### config.mk
export PLATFORM = asap7
export DESIGN_NAME = alu_seq_ctrl_flat
export DESIGN_NICKNAME = d
export VERILOG_FILES = /design/src/rtl/alu_seq_ctrl_if.sv /design/src/rtl/alu_seq_ctrl.sv /design/src/flat_wrapper.sv
export SDC_FILE = /design/constraint.sdc
export NUM_CORES = 1
export LEC_CHECK = 0
export BUFFER_PORTS_ARGS = -buffer_cell BUFx2_ASAP7_75t_R
export CORE_MARGIN = 3
export CORE_UTILIZATION = 61
export CORNER = TC
export CTS_BUF_LIST = BUFx16f_ASAP7_75t_R
export DETAILED_ROUTE_END_ITERATION = 10
export PLACE_DENSITY = 0.87
export REMOVE_ABC_BUFFERS = 1
export SYNTH_ARGS = -nofsm -noshare
export SYNTH_HDL_FRONTEND = slang
export SYNTH_SLANG_ARGS = --single-unit
export TNS_END_PERCENT = 5
### constraint.sdc
# times in ps, capacitances in fF
create_clock -name clk -period 390 [get_ports clk]
set_clock_uncertainty 10 [all_clocks]
set_input_delay 78 -clock clk [delete_from_list [all_inputs] [get_ports clk]]
set_output_delay 78 -clock clk [all_outputs]
set_load 5 [all_outputs]
### src/rtl/alu_seq_ctrl_if.sv
// Instruction and result handshake bundle for alu_seq_ctrl.
// master = instruction source / result sink, slave = the controller.
interface alu_seq_ctrl_if;
  logic        in_valid;
  logic        in_ready;
  logic [15:0] in_instr;
  logic        res_valid;
  logic        res_ready;
  logic [7:0]  res_data;
  logic [2:0]  res_flags;

  modport master (
    output in_valid, in_instr, res_ready,
    input  in_ready, res_valid, res_data, res_flags
  );

  modport slave (
    input  in_valid, in_instr, res_ready,
    output in_ready, res_valid, res_data, res_flags
  );
endinterface

### src/rtl/alu_seq_ctrl.sv
// Issue-side controller for the 8-bit combinational ALU with a 4 x 8 register file.
// Optional immediate operand enabled by defining ALU_SEQ_IMM_EN.
module alu_seq_ctrl (
  input  logic                 clk,
  input  logic                 rst,
  alu_seq_ctrl_if.slave        bus,
  input  logic                 rf_we,
  input  logic [1:0]           rf_waddr,
  input  logic [7:0]           rf_wdata,
  output logic [7:0]           alu_rx,
  output logic [7:0]           alu_ry,
  output logic [2:0]           alu_sel,
  input  logic [7:0]           alu_r0,
  input  logic [2:0]           alu_ban,
  output logic [2:0]           status,
  input  logic [1:0]           dbg_sel,
  output logic [7:0]           dbg_data
);

  typedef enum logic [1:0] {IDLE, ISSUE, RESP} state_t;

  state_t      state;
  state_t      state_next;
  logic [7:0]  rf [4];
  logic [1:0]  rd_q;
  logic        res_valid_q;
  logic [7:0]  res_data_q;
  logic [2:0]  res_flags_q;
  logic        ready;
  logic        accept;
  logic [7:0]  ry_next;

  logic [2:0]  f_op;
  logic [1:0]  f_rd;
  logic [1:0]  f_rs1;
  logic [1:0]  f_rs2;

  assign f_op  = bus.in_instr[15:13];
  assign f_rd  = bus.in_instr[12:11];
  assign f_rs1 = bus.in_instr[10:9];
  assign f_rs2 = bus.in_instr[1:0];

`ifdef ALU_SEQ_IMM_EN
  assign ry_next = bus.in_instr[8] ? bus.in_instr[7:0] : rf[f_rs2];
`else
  logic unused_imm;
  assign unused_imm = ^bus.in_instr[8:2];
  assign ry_next    = rf[f_rs2];
`endif

  assign ready  = (state == IDLE) && !rf_we;
  assign accept = ready && bus.in_valid;

  assign bus.in_ready  = ready;
  assign bus.res_valid = res_valid_q;
  assign bus.res_data  = res_data_q;
  assign bus.res_flags = res_flags_q;
  assign dbg_data      = rf[dbg_sel];

  always_ff @(posedge clk or posedge rst) begin
    if (rst) state <= IDLE;
    else     state <= state_next;
  end

  always_comb begin
    state_next = state;
    case (state)
      IDLE:    if (accept) state_next = ISSUE;
      ISSUE:   state_next = RESP;
      RESP:    if (bus.res_ready) state_next = IDLE;
      default: state_next = IDLE;
    endcase
  end

  // Operands are latched at acceptance, so write-back in ISSUE cannot disturb them even when rd aliases a source.
  always_ff @(posedge clk or posedge rst) begin
    if (rst) begin
      for (int unsigned i = 0; i < 4; i++) rf[i] <= '0;
      alu_rx      <= '0;
      alu_ry      <= '0;
      alu_sel     <= '0;
      rd_q        <= '0;
      res_valid_q <= 1'b0;
      res_data_q  <= '0;
      res_flags_q <= '0;
      status      <= '0;
    end else begin
      case (state)
        IDLE: begin
          if (rf_we) begin
            rf[rf_waddr] <= rf_wdata;
          end else if (accept) begin
            alu_sel <= f_op;
            alu_rx  <= rf[f_rs1];
            alu_ry  <= ry_next;
            rd_q    <= f_rd;
          end
        end
        ISSUE: begin
          rf[rd_q]    <= alu_r0;
          status      <= alu_ban;
          res_flags_q <= alu_ban;
          res_data_q  <= alu_r0;
          res_valid_q <= 1'b1;
        end
        RESP: begin
          if (bus.res_ready) res_valid_q <= 1'b0;
        end
        default: ;
      endcase
    end
  end

endmodule

### src/flat_wrapper.sv
// flat-port wrapper written by rule: the top's interface ports become plain ports
module alu_seq_ctrl_flat 
  (clk, rst, rf_we, rf_waddr, rf_wdata, alu_rx, alu_ry, alu_sel, alu_r0, alu_ban, status, dbg_sel, dbg_data, bus_in_valid, bus_in_instr, bus_res_ready, bus_in_ready, bus_res_valid, bus_res_data, bus_res_flags);
  alu_seq_ctrl_if bus_i ();
  input  logic clk;
  input  logic rst;
  input  logic rf_we;
  input  logic [1:0] rf_waddr;
  input  logic [7:0] rf_wdata;
  output logic [7:0] alu_rx;
  output logic [7:0] alu_ry;
  output logic [2:0] alu_sel;
  input  logic [7:0] alu_r0;
  input  logic [2:0] alu_ban;
  output logic [2:0] status;
  input  logic [1:0] dbg_sel;
  output logic [7:0] dbg_data;
  input wire logic [$bits(bus_i.in_valid)-1:0] bus_in_valid;
  input wire logic [$bits(bus_i.in_instr)-1:0] bus_in_instr;
  input wire logic [$bits(bus_i.res_ready)-1:0] bus_res_ready;
  output wire logic [$bits(bus_i.in_ready)-1:0] bus_in_ready;
  output wire logic [$bits(bus_i.res_valid)-1:0] bus_res_valid;
  output wire logic [$bits(bus_i.res_data)-1:0] bus_res_data;
  output wire logic [$bits(bus_i.res_flags)-1:0] bus_res_flags;
  assign bus_i.in_valid = bus_in_valid;
  assign bus_i.in_instr = bus_in_instr;
  assign bus_i.res_ready = bus_res_ready;
  assign bus_in_ready = bus_i.in_ready;
  assign bus_res_valid = bus_i.res_valid;
  assign bus_res_data = bus_i.res_data;
  assign bus_res_flags = bus_i.res_flags;
  alu_seq_ctrl u_core (.clk(clk), .rst(rst), .bus(bus_i), .rf_we(rf_we), .rf_waddr(rf_waddr), .rf_wdata(rf_wdata), .alu_rx(alu_rx), .alu_ry(alu_ry), .alu_sel(alu_sel), .alu_r0(alu_r0), .alu_ban(alu_ban), .status(status), .dbg_sel(dbg_sel), .dbg_data(dbg_data));
endmodule
# After elaboration in Yosys (flattened, before gate mapping)
# Cells that the tools add are included.
dict set report op_classes {
  bitwise_logic 6
  n_mux 22
  n_eq_ne 5
  order_cmp 7
  n_reduce_logical 12
}
# cell count
set op_table {}
lappend op_table {{bitwise mux 32 bit} 2}
lappend op_table {{two-way mux 8 bit} 8}
lappend op_table {{case mux 32 bit (2 select lines)} 1}
lappend op_table {{binary-select mux 8 bit (select 2 bit)} 3}
lappend op_table {{demux 8 bit (select 2 bit)} 2}
lappend op_table {{two-way mux 32 bit} 1}
lappend op_table {{greater-or-equal comparator 3 bit (second input constant)} 5}
lappend op_table {{NOT 2 -> 3 bit} 5}
lappend op_table {{< comparator 3 x 1 -> 1 bit (second input constant)} 2}
lappend op_table {{case mux 2 bit (3 select lines)} 1}
lappend op_table {{AND reduction 2 bit} 3}
lappend op_table {{logical AND 1 bit} 4}
lappend op_table {{two-way mux 2 bit} 2}
lappend op_table {{!= test 2 bit (second input constant)} 2}
lappend op_table {{nonzero test 2 bit} 2}
lappend op_table {{AND reduction 3 bit} 1}
lappend op_table {{equality test 2 x 1 -> 1 bit (second input constant)} 1}
lappend op_table {{equality test 2 bit (second input constant)} 1}
lappend op_table {{zero test 2 bit} 1}
lappend op_table {{!= test 2 x 1 -> 1 bit (second input constant)} 1}
lappend op_table {{case mux 1 bit (2 select lines)} 1}
lappend op_table {{zero test 1 bit} 1}
lappend op_table {{two-way mux 1 bit} 1}
lappend op_table {{NOT 1 bit} 1}
dict set report totals {
  elab_cells 64
  regBits 67
  inputBits 44
  output_inout_bits 43
}

# Depth between registers and ports, before layout
dict set report logic_depth {
  ltp_word 8
  ltp_mapped 7
  mapped_depth_nobuf 5
}

# Least setup slack after synthesis
# Ideal clock, no wire load.
dict set report synth_path {
  path_type {input-to-output}
  from {input dbg_sel[1]}
  to {output dbg_data[1]}
  required_ps 302.0
  t_arrival_ps 223.1
  stages 5
  slack_ps 78.9
  n_path_buf 2
  cell_sequence {BUFx2 > BUFx2 > NAND2x1 > OA211x2 > AO21x1}
}
dict set report synth_via {
  elab_chain_cells 4
}
# item line
set synth_lines {}
lappend synth_lines {{from (decl)} flat_wrapper.sv:16} ;# input logic [1:0] dbg_sel;
lappend synth_lines {{NOT 2 -> 3 bit (implied by the code)} alu_seq_ctrl.sv:58} ;# assign dbg_data = rf[dbg_sel];
lappend synth_lines {{binary-select mux 8 bit (select 2 bit)} alu_seq_ctrl.sv:58}
lappend synth_lines {{two-way mux 8 bit (implied by the code) (2 in series)} alu_seq_ctrl.sv:58}
lappend synth_lines {{to (decl)} flat_wrapper.sv:17} ;# output logic [7:0] dbg_data;
# No other way between the ends. The select of a mux whose other input is x is not followed.

# Worst setup path after layout
dict set report layout_path {
  from {register u_core.state[1]}
  to {register u_core.rf[21] (netlist name)}
}
dict set report layout_via {
  elab_chain_cells 3
  word_cells_on_any_way 6
  classes_between {eq/ne: 2; mux: 1; reduce/logical: 3}
}
# item line
set layout_lines {}
lappend layout_lines {{from (decl)} alu_seq_ctrl.sv:22} ;# state_t state;
lappend layout_lines {{from (signal assigned)} alu_seq_ctrl.sv:62} ;# else state <= state_next;
lappend layout_lines {{equality test 2 x 1 -> 1 bit / zero test 2 bit (equally long branches)} alu_seq_ctrl.sv:88} ;# case (state)
lappend layout_lines {{nonzero test 2 bit (no line) / != test 2 bit (equally long branches)} n/a}
lappend layout_lines {{AND reduction 2 bit (no line)} n/a}
lappend layout_lines {{to (signal, indexed assignment)} alu_seq_ctrl.sv:91} ;# rf[rf_waddr] <= rf_wdata;
lappend layout_lines {{to (signal, indexed assignment)} alu_seq_ctrl.sv:100} ;# rf[rd_q] <= alu_r0;
lappend layout_lines {{to (decl)} alu_seq_ctrl.sv:24} ;# logic [7:0] rf [4];
# Several ways; a longest one is shown, not always the timed one.
# A chain may end at the register's enable or synchronous reset.

==> flow_summary.json <==
{
  "dpl.hpwl_microns": 1070,
  "grt_setup_unrepaired": "false",
  "hold_class": "in -> reg",
  "m3_usage_pct": 12.3,
  "yosysTopAreaCellShare_pct": 42.4,
  "n_fill_cell": 500,
  "rows": 35,
  "cts_tree": "done",
  "hold_violations": 0,
  "yosysUniqueCellTypes": 21,
  "crit_type": "reg -> reg",
  "critPathArrivalTime_ps": 345,
  "holdBufCountCts": 0,
  "htreeDepth": 3,
  "grt_max_degree": 37,
  "die_x_microns": 15.9,
  "start_util_pct": 64.2,
  "clock-root-buffer": "BUFx16f",
  "postLayoutCellArea_sq_um": 71.7,
  "drive_above_1_share_pct": 39.4,
  "synth-xor-area-share_pct": 0,
  "grt_pass1_wl_microns": 2180,
  "required_ps": 408,
  "clock_path_buffers": 2,
  "finalNetCount": 623,
  "synth-seq-cells": 67,
  "post-cts-setup-buffer-count": 0,
  "end_kind": "flip-flop",
  "critPathBufInv": 0,
  "grt_overflow": 0,
  "synth_compound_area_share_pct": 30.9,
  "core_area_sq_um": 93.4,
  "slew_headroom_pct": 52.4,
  "viasPerCell": 7.16,
  "wl_per_cell_microns": 2.12,
  "max_freq_mhz": 3050,
  "utilization_pct": 76.7,
  "synth_area_leaders": "DFFASRHQNx1 42%, OA21x2 12%, NAND2x1 12%",
  "synth_cells": 450,
  "yosysSeqAreaShare_pct": 42.4,
  "ant_nets": 0,
  "clock_latency_ps": 47,
  "drc": 0,
  "p_leak_nw": 49.2,
  "drt-pass1-iter-count": 3,
  "yosys_warnings": 1,
  "fin_crit_sh_pct": 84.0,
  "path_cells": "AND2x2 -> AND2x2 -> OAI21x1 -> OA21x2",
  "placed_area_sq_um": 68.2,
  "use_m2_pct": 13.6,
  "synth_comb_area_leader": "compound AO/OA/AOI/OAI gates",
  "place.gp.congestion": 0.552,
  "cap_viol_max_count": 0,
  "ios": 87,
  "synth_fa_ha_area_share_pct": 0,
  "io_buffers": 79,
  "grt_use_m4_pct": 4.21,
  "crit_family": "compound AO/OA/AOI/OAI gates",
  "slowest_stage": "DFFASRHQNx1",
  "grt_usage_pct": 6.61,
  "p_per_area_nw_per_um2": 14800,
  "worstMarginPinSlew_ps": 152,
  "clkSinkCount": 67,
  "ir_drop_uv": 4930,
  "design.die.area_sq_um": 253,
  "die_y_microns": 15.9,
  "syn_area_sq_um": 59.9,
  "grt_pass1_vias": 4263,
  "drt_iter0_drc": 166,
  "slew_viol_final": 0,
  "cts_buffers": 9,
  "run_status": "finished clean",
  "fin_crit_ps": 327,
  "slowest_delay_ps": 94,
  "synth.largest_area_cell": "DFFASRHQNx1",
  "cts_resized": 0,
  "cp_common_cell": "AND2x2",
  "via_count": 4682,
  "clk_pin_slew_ps": 12,
  "synth_area_per_cell_sq_um": 0.133,
  "start_kind": "flip-flop",
  "routed_wl_microns": 1390,
  "p_total_mw": 1.06,
  "diodes": 0,
  "syn_to_final_growth_pct": 19.6,
  "yosys.area_share.simple_pct": 17.3,
  "setup_viol": 0,
  "worstPathMaxFanout": 16,
  "busiest_layer": "M2"
}
-- layout make-up --
class / instances / area [sq um] / area share, %
tap: 70 / 2.04 / 2.85
clock inverter: 7 / 0.539 / 0.753
clock buffer: 9 / 2.89 / 4.03
tie: 67 / 2.93 / 4.09
timing repair buffer: 85 / 6.40 / 8.93
inverter: 58 / 2.60 / 3.62
sequential: 67 / 25.4 / 35.4
multi-input combinational: 291 / 28.9 / 40.3
-- synth_stat cells --
cell and number:
OA21x2 73, INVx3 1, INVx1 56, AO21x1 21, INVx2 1, BUFx3 2
BUFx2 23, NAND2x1 84, BUFx6f 8, NOR2x1 1, DFFASRHQNx1 67, OA211x2 44
AND2x2 5, OAI21x1 4, AO32x1 30, TIEHIx1 1, AOI21x1 1, AND3x1 4
OR2x2 4, AND4x1 3, OR3x1 17
-- power by group --
group | switching (mW) | leakage (nW) | internal, mW | total [mW]
Sequential | 0.0664 | 12.4 | 0.302 | 0.369
Combinational | 0.226 | 31.6 | 0.200 | 0.426
Clock | 0.0980 | 5.19 | 0.165 | 0.263
Total | 0.390 | 49.2 | 0.667 | 1.06
-- logic make-up (layout without fill, tap and decap cells) --
group,Yosys count,count (layout)
AND/OR/NAND/NOR,118,118
AO/OA/AOI/OAI,173,173
other,1,67
buffers and inverters,91,159
flip-flops,67,67
-- per-stage QoR --
| stage | setup TNS (ps) | hold WS (ps) | instances | setup WS (ps) |
|---|---|---|---|---|
| floorplan | -210 | 46.1 | 483 | -10.5 |
| global placement | 0 | 49.2 | 638 | 71.7 |
| detailed placement | 0 | 48.0 | 638 | 69.1 |
| CTS | 0 | 44.1 | 654 | 66.5 |
| global route | 0 | 44.7 | 654 | 53.4 |
| finish | 0 | 44.5 | 654 | 62.6 |
-- flip-flops by register name, indices dropped and copies added, names as in the netlist --
signal / flops
u_core.alu_sel: 3
u_core.alu_rx: 8
u_core.bus.res_data: 8
u_core.bus.res_valid: 1
u_core.status: 3
u_core.state: 2
u_core.alu_ry: 8
u_core.rf: 32
u_core.rd_q: 2
-- path summary, 6_finish.rpt --
path / start / end / depth (start not counted) / slack (ps)
min in group asynchronous: rst / u_core.alu_sel[1] / 2 / 53
hold / removal: alu_ban[0] / u_core.status[0] / 2 / 44
setup / recovery: u_core.state[1] / u_core.rf[21] / 4 / 63
setup reg to reg: u_core.state[1] / u_core.rf[21] / 4 / 63
max in group asynchronous: rst / u_core.rf[25] / 3 / 218
hold reg to reg: u_core.bus.res_valid / u_core.bus.res_valid / 1 / 49
-- per-layer routing --
layer / vias to the layer above / wire length (microns)
M7: - / 0
M6: 0 / 0
M5: 0 / 65
M4: 44 / 233
M3: 366 / 629
M2: 2516 / 459
M1: 1756 / -
-- cell usage in the layout, fill, tap and decap left out --
cell type / n
BUFx2: 79
INVx2: 4
BUFx3: 4
NAND2x1: 84
AOI21x1: 1
OA21x2: 73
AND3x1: 4
AO32x1: 30
INVx1: 55
AO21x1: 21
BUFx16f: 9
OR2x2: 4
INVx4: 2
INVx3: 3
AND2x2: 5
TIEHIx1: 67
INVx5: 1
BUFx6f: 2
OR3x1: 17
OA211x2: 44
NOR2x1: 1
AND4x1: 3
DFFASRHQNx1: 67
OAI21x1: 4
No activity file was read; power rests on OpenSTA's default activity.
